**config.mk**
```make
export PLATFORM = ihp-sg13g2
export DESIGN_NAME = cw_mem_target
export DESIGN_NICKNAME = d
export VERILOG_FILES = /design/src/rtl/cw_mem_target.sv
export SDC_FILE = /design/constraint.sdc
export NUM_CORES = 1
export LEC_CHECK = 0
export ABC_AREA = 1
export BUFFER_PORTS_ARGS = -buffer_cell sg13g2_buf_2
export CAP_MARGIN = 20
export CELL_PAD_IN_SITES_DETAIL_PLACEMENT = 1
export CELL_PAD_IN_SITES_GLOBAL_PLACEMENT = 2
export CORE_MARGIN = 20
export CORE_UTILIZATION = 35
export CTS_CLUSTER_SIZE = 6
export DETAILED_ROUTE_END_ITERATION = 12
export PLACE_DENSITY = 0.85
export SLEW_MARGIN = 5
export SYNTH_ARGS = -nofsm -noshare
export SYNTH_HDL_FRONTEND = slang
export SYNTH_SLANG_ARGS = --single-unit
```
**constraint.sdc**
```tcl
create_clock -name i_clk -period 3.5 [get_ports i_clk]
set_input_delay 0.525 -clock i_clk [delete_from_list [all_inputs] [get_ports i_clk]]
set_output_delay 0.525 -clock i_clk [all_outputs]
set_load 0.1 [all_outputs]
```
**src/rtl/cw_mem_target.sv**
```systemverilog
// CW-bus memory target: decodes request words and runs single/burst reads and writes
// against a synchronous SRAM-style port, returning ack/err pulses to the master.
module cw_mem_target #(
    parameter logic [7:0] ADDR_HI_MATCH = 8'h00,
    parameter logic [7:0] ADDR_HI_MASK  = 8'h00
) (
    input  logic        i_clk,
    input  logic        i_rst_n,
    input  logic        i_cw_req,
    input  logic        i_cw_dir,
    input  logic [15:0] i_cw_data,
    output logic [15:0] o_cw_data,
    output logic        o_cw_drive,
    output logic        o_cw_ack,
    output logic        o_cw_err,
    output logic [23:0] o_mem_addr,
    output logic        o_mem_re,
    input  logic [15:0] i_mem_rdata,
    output logic        o_mem_we,
    output logic [15:0] o_mem_wdata,
    input  logic        i_mem_err
);

    localparam logic [3:0] OpRead  = 4'd1;
    localparam logic [3:0] OpWrite = 4'd2;

    typedef enum logic [3:0] {
        StIdle, StAddr, StAckAddr, StTurn, StRdFetch,
        StRdAck, StWrBeat, StWrAck, StErr, StDone
    } state_e;

    state_e      state_q;
    logic [23:0] addr_q;
    logic [3:0]  op_q;
    logic [2:0]  count_q;
    logic [15:0] cw_data_q;
    logic        hit;

    assign hit = ((addr_q[23:16] ^ ADDR_HI_MATCH) & ADDR_HI_MASK) == 8'h00;

    // Any state inside a transaction falls back to idle if the master withdraws req.
    always_ff @(posedge i_clk or negedge i_rst_n) begin
        if (!i_rst_n) begin
            state_q   <= StIdle;
            addr_q    <= '0;
            op_q      <= '0;
            count_q   <= '0;
            cw_data_q <= '0;
        end else begin
            unique case (state_q)
                StIdle: begin
                    if (i_cw_req) begin
                        addr_q[23:16] <= i_cw_data[15:8];
                        op_q          <= i_cw_data[7:4];
                        count_q       <= i_cw_data[2:0];
                        state_q       <= StAddr;
                    end
                end
                StAddr: begin
                    if (!i_cw_req) begin
                        state_q <= StIdle;
                    end else begin
                        addr_q[15:0] <= i_cw_data;
                        if (!hit) begin
                            state_q <= StDone;
                        end else if (op_q != OpRead && op_q != OpWrite) begin
                            state_q <= StErr;
                        end else begin
                            state_q <= StAckAddr;
                        end
                    end
                end
                StAckAddr: begin
                    if (!i_cw_req) begin
                        state_q <= StIdle;
                    end else begin
                        state_q <= (op_q == OpRead) ? StTurn : StWrBeat;
                    end
                end
                StTurn: begin
                    if (!i_cw_req) begin
                        state_q <= StIdle;
                    end else if (i_cw_dir) begin
                        state_q <= StRdFetch;
                    end
                end
                StRdFetch: begin
                    if (!i_cw_req) begin
                        state_q <= StIdle;
                    end else if (i_cw_dir) begin
                        cw_data_q <= i_mem_rdata;
                        state_q   <= i_mem_err ? StErr : StRdAck;
                    end
                end
                StRdAck: begin
                    if (!i_cw_req) begin
                        state_q <= StIdle;
                    end else if (i_cw_dir) begin
                        addr_q <= addr_q + 24'd1;
                        if (count_q == 3'd0) begin
                            state_q <= StDone;
                        end else begin
                            count_q <= count_q - 3'd1;
                            state_q <= StRdFetch;
                        end
                    end
                end
                StWrBeat: begin
                    if (!i_cw_req) begin
                        state_q <= StIdle;
                    end else begin
                        state_q <= i_mem_err ? StErr : StWrAck;
                    end
                end
                StWrAck: begin
                    if (!i_cw_req) begin
                        state_q <= StIdle;
                    end else begin
                        addr_q <= addr_q + 24'd1;
                        if (count_q == 3'd0) begin
                            state_q <= StDone;
                        end else begin
                            count_q <= count_q - 3'd1;
                            state_q <= StWrBeat;
                        end
                    end
                end
                StErr: begin
                    state_q <= StDone;
                end
                StDone: begin
                    if (!i_cw_req) begin
                        state_q <= StIdle;
                    end
                end
                default: begin
                    state_q <= StIdle;
                end
            endcase
        end
    end

    assign o_cw_ack = i_cw_req && ((state_q == StAckAddr) || (state_q == StWrAck) ||
                                   ((state_q == StRdAck) && i_cw_dir));
    assign o_cw_err   = (state_q == StErr);
    assign o_cw_drive = i_cw_dir && ((state_q == StRdFetch) || (state_q == StRdAck));
    assign o_cw_data  = cw_data_q;

    // The next beat's read is launched from the ack cycle, so it must see the advanced address.
    assign o_mem_re = i_cw_req && i_cw_dir &&
                      ((state_q == StTurn) || ((state_q == StRdAck) && (count_q != 3'd0)));
    assign o_mem_addr  = (state_q == StRdAck) ? addr_q + 24'd1 : addr_q;
    assign o_mem_we    = i_cw_req && (state_q == StWrBeat);
    assign o_mem_wdata = o_mem_we ? i_cw_data : 16'h0000;

endmodule
```
==> results.sh, run 1 <==
export IMPL_status="complete, no violations"
export IMPL_slew_violations=0
export IMPL_die_area_um2=27460
export IMPL_clock_skew_ns=0.008354
export IMPL_final_layout_size_suffix_gt1_share_pct=21.52
export IMPL_hold_viol=0
export IMPL_ant_nets=0
export IMPL_max_slew_margin_pct=88.00
export IMPL_grt_first_pass_wirelength_um=22840
export IMPL_leakage_nw=504.6
export IMPL_cts_resized=0
export IMPL_cts_root_buf="buf_4"
export IMPL_die_x_um=165.7
export IMPL_drv_fanout=0
export IMPL_mostFrequentLayoutCells="97 x buf_2, 64 x nand2_1, 58 x inv_1"
export IMPL_vias_per_cell=5.947
export IMPL_min_period_over_period_pct=87.04
export IMPL_diodes=0
export IMPL_layout_area_overhead_vs_synth_pct=20.56
export IMPL_setup_violations=0
export IMPL_hold_class="flip-flop to flip-flop"
export IMPL_gp_congestion=0.5621
export IMPL_multi_input_area_um2=2627
export IMPL_nFillCells=1156
export IMPL_grt_pass1_vias=3410
export IMPL_startpoint_type="flip-flop"
export IMPL_postCtsHoldBufs=0
export IMPL_grt_usage_pct=7.109
export IMPL_crit_path_end_kind="output port"
export IMPL_syn_num_nets=437
export IMPL_yosysSeqAreaShare_pct=45.17
export IMPL_dr_total_vias=3122
export IMPL_dr_pass1_iters=4
export IMPL_power_density_nw_per_um2=480.5
export IMPL_first_iter_violations=136
export IMPL_cts_setup_buffers=0
export IMPL_max_freq_ghz=0.3283
export IMPL_row_count=32
export IMPL_hold_ws_ns=0.3019
export IMPL_crit_fanout=5
export IMPL_synth_area_per_cell_um2=13.83
export IMPL_setup_tns_ns=0
export IMPL_grt_max_degree=9
export IMPL_syn_area_um2=5532
export IMPL_irDropWorstVdd_mv=7.174
export IMPL_ys_warn_count=1
export IMPL_worstPathRequired_ns=2.97
export IMPL_antenna_found_initial=0
export IMPL_post_route_util_pct=44.01
export IMPL_clkTransAtPathRegs_ns=0.05
export IMPL_regArea_um2=2498
export IMPL_clk_insertion_delay_late_ns=0.23
export IMPL_worst_slew_pin_slew_ns=0.3008
export IMPL_drcViolationCount=0
export IMPL_clockBufferDepth=2
export IMPL_min_period_ns=3.046
export IMPL_clock_sinks=51
export IMPL_cts_buffers_inserted=9
export IMPL_pre_cts_ws_ns=0.7048
export IMPL_synthCells=400
export IMPL_avgRoutedWirePerCell_um=27.61
export IMPL_ys_types=22
export IMPL_core_area_um2=15150
export IMPL_synth_ff_type="dfrbpq_1"
export IMPL_setup_worst_path_class="flip-flop to output port"
export IMPL_maxCapViolations=0
export IMPL_io_pins=98
export IMPL_rsz0062_at_grt="false"
export IMPL_fp_dieH_um=165.7
export IMPL_ys_ff_latch=51
export IMPL_io_buffers=97
export IMPL_dp_hpwl_um=11960
export IMPL_arrival_ns=2.52
export IMPL_layout_nets=559
export IMPL_cts_max_level=3
export IMPL_final_common_cell="buf_2"
export IMPL_wl_um=14500
export IMPL_cts_tree="built"
export IMPL_tap_cells=0
export IMPL_setup_ws_ns=0.4538
export IMPL_grt_ovfl_total=0
export IMPL_start_util_pct=36.51
export IMPL_power_mw=3.205
==> state kept, by name, summed over array words and instances (netlist names) <==
| name | cells |
|---|---|
| state_q | 4 |
| o_cw_data | 16 |
| op_q | 4 |
| count_q | 3 |
| addr_q | 24 |
==> power by group <==
group	switching [mW]	internal (mW)
registers	0.121	1.15
clock network	0.133	0.0993
logic	1.32	0.379
==> Yosys cell counts, types with 2 or more instances <==
cell | n | area (µm²)
nor2_1 | 30 | 217.7
dfrbpq_1 | 51 | 2498
nor2b_1 | 14 | 127.0
nand2_1 | 64 | 464.5
nor3_1 | 6 | 54.43
a21oi_1 | 34 | 308.4
a22oi_1 | 18 | 195.3
buf_1 | 15 | 108.9
xnor2_1 | 2 | 29.03
mux2_1 | 17 | 308.4
nand3b_1 | 2 | 25.40
nor3_2 | 4 | 65.32
inv_1 | 53 | 288.5
nand3_1 | 21 | 190.5
nand4_1 | 6 | 65.32
o21ai_1 | 56 | 508.0
nand2_2 | 2 | 21.77
==> critical path, cell delays in order, from the launching register on <==
cell and delay, ns:
dfrbpq_1 0.23, nand2_2 0.10, nor3_2 0.10, nand4_1 0.27
nor3_2 0.16, nand4_1 0.30, nor3_2 0.18, nand3_1 0.21
nor3_2 0.19, nand2_2 0.10, nand2_1 0.07, nand4_1 0.10
nand2_1 0.06, buf_2 0.22
==> cell type report <==
| cell class | instances | area share [%] |
|---|---|---|
| clock buffer | 9 | 1.959 |
| clock inverter | 5 | 0.4081 |
| inverter | 53 | 4.325 |
| multi-input combinational | 280 | 39.39 |
| sequential | 51 | 37.46 |
| timing repair buffer | 127 | 16.46 |
==> final timing paths <==
check	slack (ns)	start	cells past startpoint	to
setup reg to reg	1.21	state_q[2]	13	addr_q[14]
setup / recovery	0.45	addr_q[1]	13	o_mem_addr[23]
hold reg to reg	0.30	op_q[2]	2	op_q[2]
hold / removal	0.30	op_q[2]	2	op_q[2]
min in group asynchronous	0.53	i_rst_n	1	addr_q[17]
max in group asynchronous	2.24	i_rst_n	4	addr_q[1]
==> through the flow <==
step	area, µm²	instances
3_3_place_gp	6512	511
5_1_grt	6670	525
4_1_cts	6670	525
2_1_floorplan	5532	400
3_5_place_dp	6512	511
6_report	6670	525
==> routing by layer <==
layer / wire (µm) / global-route usage [%]
Metal2: 7817 / 17.34
Metal3: 6587 / 11.72
Metal4: 89 / 0
Metal5: 0 / 0
==> logic make-up (layout without fill, tap and decap cells) <==
kind of cell,after synthesis,after routing,synth area share [%]
simple gates,152,152,22.86
compound gates,109,109,18.52
xor+xnor,2,2,0.5248
flops,51,51,45.17
mux,17,17,5.576
buf+inv,69,194,7.348
Note: power is estimated with default switching activity, not from simulation.
==> inputs of run 2 (changes only) <==
- CELL_PAD_IN_SITES_DETAIL_PLACEMENT: 1 -> unset
- CELL_PAD_IN_SITES_GLOBAL_PLACEMENT: 2 -> unset
- CORE_UTILIZATION: 35 -> 57
- PLACE_DENSITY: 0.85 -> 0.84
==> results.sh, run 2 (synthesis results as in run 1) <==
export IMPL_grt_first_pass_wirelength_um=19910
export IMPL_grt_usage_pct=9.145
export IMPL_crit_path_end_kind="output port"
export IMPL_grt_pass1_vias=3157
export IMPL_hold_path_startpoint="op_q[2]"
export IMPL_io_pins=98
export IMPL_clock_skew_ns=0.004861
export IMPL_worst_slew_pin_slew_ns=0.2973
export IMPL_worstPathRequired_ns=2.97
export IMPL_slew_violations=0
export IMPL_max_freq_ghz=0.3237
export IMPL_rsz0062_at_grt="false"
export IMPL_largest_reg_flops=24
export IMPL_setup_tns_ns=0
export IMPL_power_mw=3.192
export IMPL_worstPathCellList="nand2_2, nor3_2, nand4_1, nor3_2, nand4_1, nor3_2, nand3_1, nor2_1, inv_1, nor2_1, o21ai_1, o21ai_1, buf_2"
export IMPL_place_inst=512
export IMPL_instances_no_fill=526
export IMPL_p_clk_share_pct=7.1
export IMPL_startpoint_type="flip-flop"
export IMPL_ant_nets=0
export IMPL_crit_slowest_cell="nand4_1"
export IMPL_cts_buffers_inserted=9
export IMPL_core_area_um2=9253
export IMPL_cts_max_level=3
export IMPL_grt_ovfl_total=0
export IMPL_dr_total_vias=3170
export IMPL_r2r_start="addr_q[0]"
export IMPL_dp_hpwl_um=10520
export IMPL_first_iter_violations=161
export IMPL_die_area_um2=19190
export IMPL_mostFrequentLayoutCells="97 x buf_2, 64 x nand2_1, 58 x inv_1"
export IMPL_gp_congestion=0.5633
export IMPL_clock_sinks=51
export IMPL_power_density_nw_per_um2=478.0
export IMPL_cts_setup_buffers=0
export IMPL_hold_viol=0
export IMPL_setup_worst_path_class="flip-flop to output port"
export IMPL_power_switching_mw=1.560
export IMPL_min_period_over_period_pct=88.26
export IMPL_grt_max_degree=9
export IMPL_dr_pass1_iters=4
export IMPL_arrival_ns=2.56
export IMPL_maxCapViolations=0
export IMPL_hold_class="flip-flop to flip-flop"
export IMPL_swShare_pct=48.88
export IMPL_crit_fanout=5
export IMPL_io_buffers=97
export IMPL_postCtsHoldBufs=0
export IMPL_diodes=0
export IMPL_max_stage_delay_ns=0.29
export IMPL_clockBufferDepth=2
export IMPL_cts_root_buf="buf_4"
export IMPL_min_period_ns=3.089
export IMPL_row_count=25
export IMPL_drv_fanout=0
export IMPL_leakage_nw=196.2
export IMPL_avgRoutedWirePerCell_um=24.48
export IMPL_crit_top_cell="nor3_2"
export IMPL_start_util_pct=59.78
export IMPL_p_comb_share_pct=53.1
export IMPL_nFillCells=462
export IMPL_cts_tree="built"
export IMPL_fp_dieH_um=138.5
export IMPL_pre_cts_ws_ns=0.7208
export IMPL_vias_per_cell=6.027
export IMPL_status="complete, no violations"
export IMPL_drcViolationCount=0
export IMPL_placed_area_um2=6519
export IMPL_clk_insertion_delay_late_ns=0.23
export IMPL_layout_area_overhead_vs_synth_pct=20.70
export IMPL_layout_nets=560
export IMPL_max_slew_margin_pct=88.14
export IMPL_final_common_cell="buf_2"
export IMPL_top_register="addr_q"
export IMPL_fin_area_um2=6677
export IMPL_seq_power_share_pct=39.8
export IMPL_antenna_found_initial=0
export IMPL_setup_worst_path_start="addr_q[0]"
export IMPL_wl_um=12870
export IMPL_tap_cells=0
export IMPL_clkTransAtPathRegs_ns=0.05
export IMPL_setup_violations=0
export IMPL_final_layout_size_suffix_gt1_share_pct=21.48
export IMPL_setup_ws_ns=0.4108
export IMPL_cts_resized=0
export IMPL_die_x_um=138.5
export IMPL_p_int_mw=1.631
export IMPL_irDropWorstVdd_mv=5.649
[run 2: final timing paths]
check,end,slack [ns],cells after the start
worst max-delay path,o_mem_addr[21],0.41,13
worst min-delay path,op_q[2],0.30,2
worst max register to register,addr_q[20],1.31,12
worst min register to register,op_q[2],0.30,2
max in group asynchronous,addr_q[16],2.25,4
min in group asynchronous,o_cw_data[12],0.52,1
[run 2: through the flow]
step / hold WS (ns) / util [%]
after detailed placement: 0.2883 / 70.45
after CTS: 0.3039 / 72.16
after global placement: 0.2843 / 70.45
after floorplan: 0.2680 / -
final: 0.2976 / 72.16
after global routing: 0.3179 / 72.16
[run 2: cell type report]
cell class              count  area, µm²  area share [%]
repair buffers            128       1105           16.55
clock inverters             5      27.22          0.4076
flip-flops and latches     51       2498           37.42
multi-input cells         280       2627           39.35
clock buffers               9      130.6           1.957
inverters                  53      288.5           4.321
[run 2: worst max-delay path, delay by kind of cell, from the launching register on]
family / cells / cell delay (ns)
and+or+nand+nor: 9 / 1.55
buffers and inverters: 2 / 0.33
DFF: 1 / 0.23
AOI/OAI and AO/OA: 2 / 0.23
[run 2: power by group through the flow]
stage          Combinational [mW]  Sequential, mW  Clock [mW]
2_1_floorplan                1.07            1.52           0
3_3_place_gp                 1.67            1.27           0
3_5_place_dp                 1.69            1.28           0
4_1_cts                      1.70            1.27       0.231
5_1_grt                      1.79            1.29       0.252
6_report                     1.69            1.27       0.227
[run 2: metal layers]
| metal | routed length (µm) | vias to the layer above | track usage, % |
|---|---|---|---|
| Metal5 | 12 | - | 0 |
| Metal4 | 363 | 4 | 0 |
| Metal3 | 5604 | 75 | 13.86 |
| Metal2 | 6893 | 1460 | 23.99 |
| Metal1 | - | 1631 | - |
==> inputs of run 3 (changes only) <==
- clock period: 3.5 -> 3.8 ns (I/O delays scaled with it)
==> results.sh, run 3 (synthesis results as in run 1) <==
export IMPL_io_buffers=97
export IMPL_min_period_ns=3.165
export IMPL_slew_violations=0
export IMPL_dr_pass1_iters=4
export IMPL_cts_tree="built"
export IMPL_dp_hpwl_um=10520
export IMPL_diodes=0
export IMPL_power_density_nw_per_um2=440.1
export IMPL_vias_per_cell=5.994
export IMPL_setup_tns_ns=0
export IMPL_wl_um=12770
export IMPL_start_util_pct=59.78
export IMPL_row_count=25
export IMPL_rsz0062_at_grt="false"
export IMPL_fp_dieH_um=138.5
export IMPL_setup_worst_path_class="flip-flop to output port"
export IMPL_top_register="addr_q"
export IMPL_largest_reg_flops=24
export IMPL_antenna_found_initial=0
export IMPL_maxCapViolations=0
export IMPL_irDropWorstVdd_mv=4.628
export IMPL_drcViolationCount=0
export IMPL_hold_viol=0
export IMPL_clockBufferDepth=2
export IMPL_mostFrequentLayoutCells="97 x buf_2, 64 x nand2_1, 58 x inv_1"
export IMPL_grt_usage_pct=9.140
export IMPL_cts_root_buf="buf_4"
export IMPL_avgRoutedWirePerCell_um=24.28
export IMPL_die_area_um2=19190
export IMPL_tap_cells=0
export IMPL_cts_max_level=3
export IMPL_cts_buffers_inserted=9
export IMPL_grt_max_degree=9
export IMPL_gp_congestion=0.5630
export IMPL_startpoint_type="flip-flop"
export IMPL_cts_setup_buffers=0
export IMPL_final_common_cell="buf_2"
export IMPL_final_layout_size_suffix_gt1_share_pct=21.48
export IMPL_clock_sinks=51
export IMPL_placed_area_um2=6519
export IMPL_grt_ovfl_total=0
export IMPL_clk_insertion_delay_late_ns=0.23
export IMPL_crit_fanout=5
export IMPL_drv_fanout=0
export IMPL_clkTransAtPathRegs_ns=0.05
export IMPL_max_freq_ghz=0.3160
export IMPL_clock_skew_ns=0.007263
export IMPL_worstPathRequired_ns=3.23
export IMPL_io_pins=98
export IMPL_grt_first_pass_wirelength_um=20200
export IMPL_cts_resized=0
export IMPL_setup_violations=0
export IMPL_nFillCells=456
export IMPL_status="complete, no violations"
export IMPL_hold_class="flip-flop to flip-flop"
export IMPL_leakage_nw=198.6
export IMPL_layout_area_overhead_vs_synth_pct=20.70
export IMPL_dr_total_vias=3153
export IMPL_grt_pass1_vias=3163
export IMPL_fin_area_um2=6677
export IMPL_worst_slew_pin_slew_ns=0.3018
export IMPL_first_iter_violations=210
export IMPL_ant_nets=0
export IMPL_post_route_util_pct=72.16
export IMPL_core_area_um2=9253
export IMPL_layout_nets=560
export IMPL_postCtsHoldBufs=0
export IMPL_crit_path_end_kind="output port"
export IMPL_arrival_ns=2.59
export IMPL_min_period_over_period_pct=83.29
export IMPL_power_mw=2.939
export IMPL_die_x_um=138.5
export IMPL_max_slew_margin_pct=87.96
run 3: cell counts in the layout (fill, tap and decap cells not counted):
Identical to the previous run, type by type.
run 3: worst max-delay path, stage by stage (launching register included):
cell and delay (ns):
dfrbpq_1 0.23, nand2_2 0.09, nor3_2 0.10, nand4_1 0.28, nor3_2 0.17, nand4_1 0.30
nor3_2 0.19, nand3_1 0.23, nor2_1 0.13, nand2_1 0.11, xnor2_1 0.09, nand2_1 0.09
o21ai_1 0.11, buf_2 0.24
run 3: worst paths after layout:
check | from | to | slack [ns] | cells after the start
min reg2reg | op_q[1] | op_q[1] | 0.31 | 2
min | op_q[1] | op_q[1] | 0.31 | 2
min in group asynchronous | i_rst_n | addr_q[20] | 0.58 | 1
max reg2reg | addr_q[0] | addr_q[20] | 1.59 | 12
max | addr_q[0] | o_mem_addr[20] | 0.64 | 13
max in group asynchronous | i_rst_n | count_q[0] | 2.18 | 5
run 3: layer usage:
| metal | routed length [µm] | GRT usage (%) | vias up | share of wire (%) |
|---|---|---|---|---|
| Metal5 | 0 | 0 | - | 0 |
| Metal3 | 5401 | 13.51 | 85 | 42 |
| Metal2 | 6971 | 24.42 | 1443 | 55 |
| Metal1 | - | - | 1625 | - |
| Metal4 | 399 | 0 | 0 | 3.1 |
run 3: final cells by class:
type / count / area [µm²] / share of cell area [%]
timing repair buffer: 128 / 1105 / 16.55
clock inverter: 5 / 27.22 / 0.4076
multi-input combinational: 280 / 2627 / 39.35
inverter: 53 / 288.5 / 4.321
sequential: 51 / 2498 / 37.42
clock buffer: 9 / 130.6 / 1.957
run 3: stage by stage:
step	setup WS [ns]	std cells	hold WS [ns]
2_1_floorplan	0.6511	400	0.2680
3_3_place_gp	1.111	512	0.2799
3_5_place_dp	0.9273	512	0.2981
4_1_cts	0.6561	526	0.3126
5_1_grt	0.3086	526	0.3315
6_report	0.6351	526	0.3142
run 3: where the power goes:
group          switching (mW)  internal, mW  total (mW)
Combinational            1.22         0.351        1.57
Sequential              0.103          1.06        1.16
Clock                   0.115        0.0913       0.206
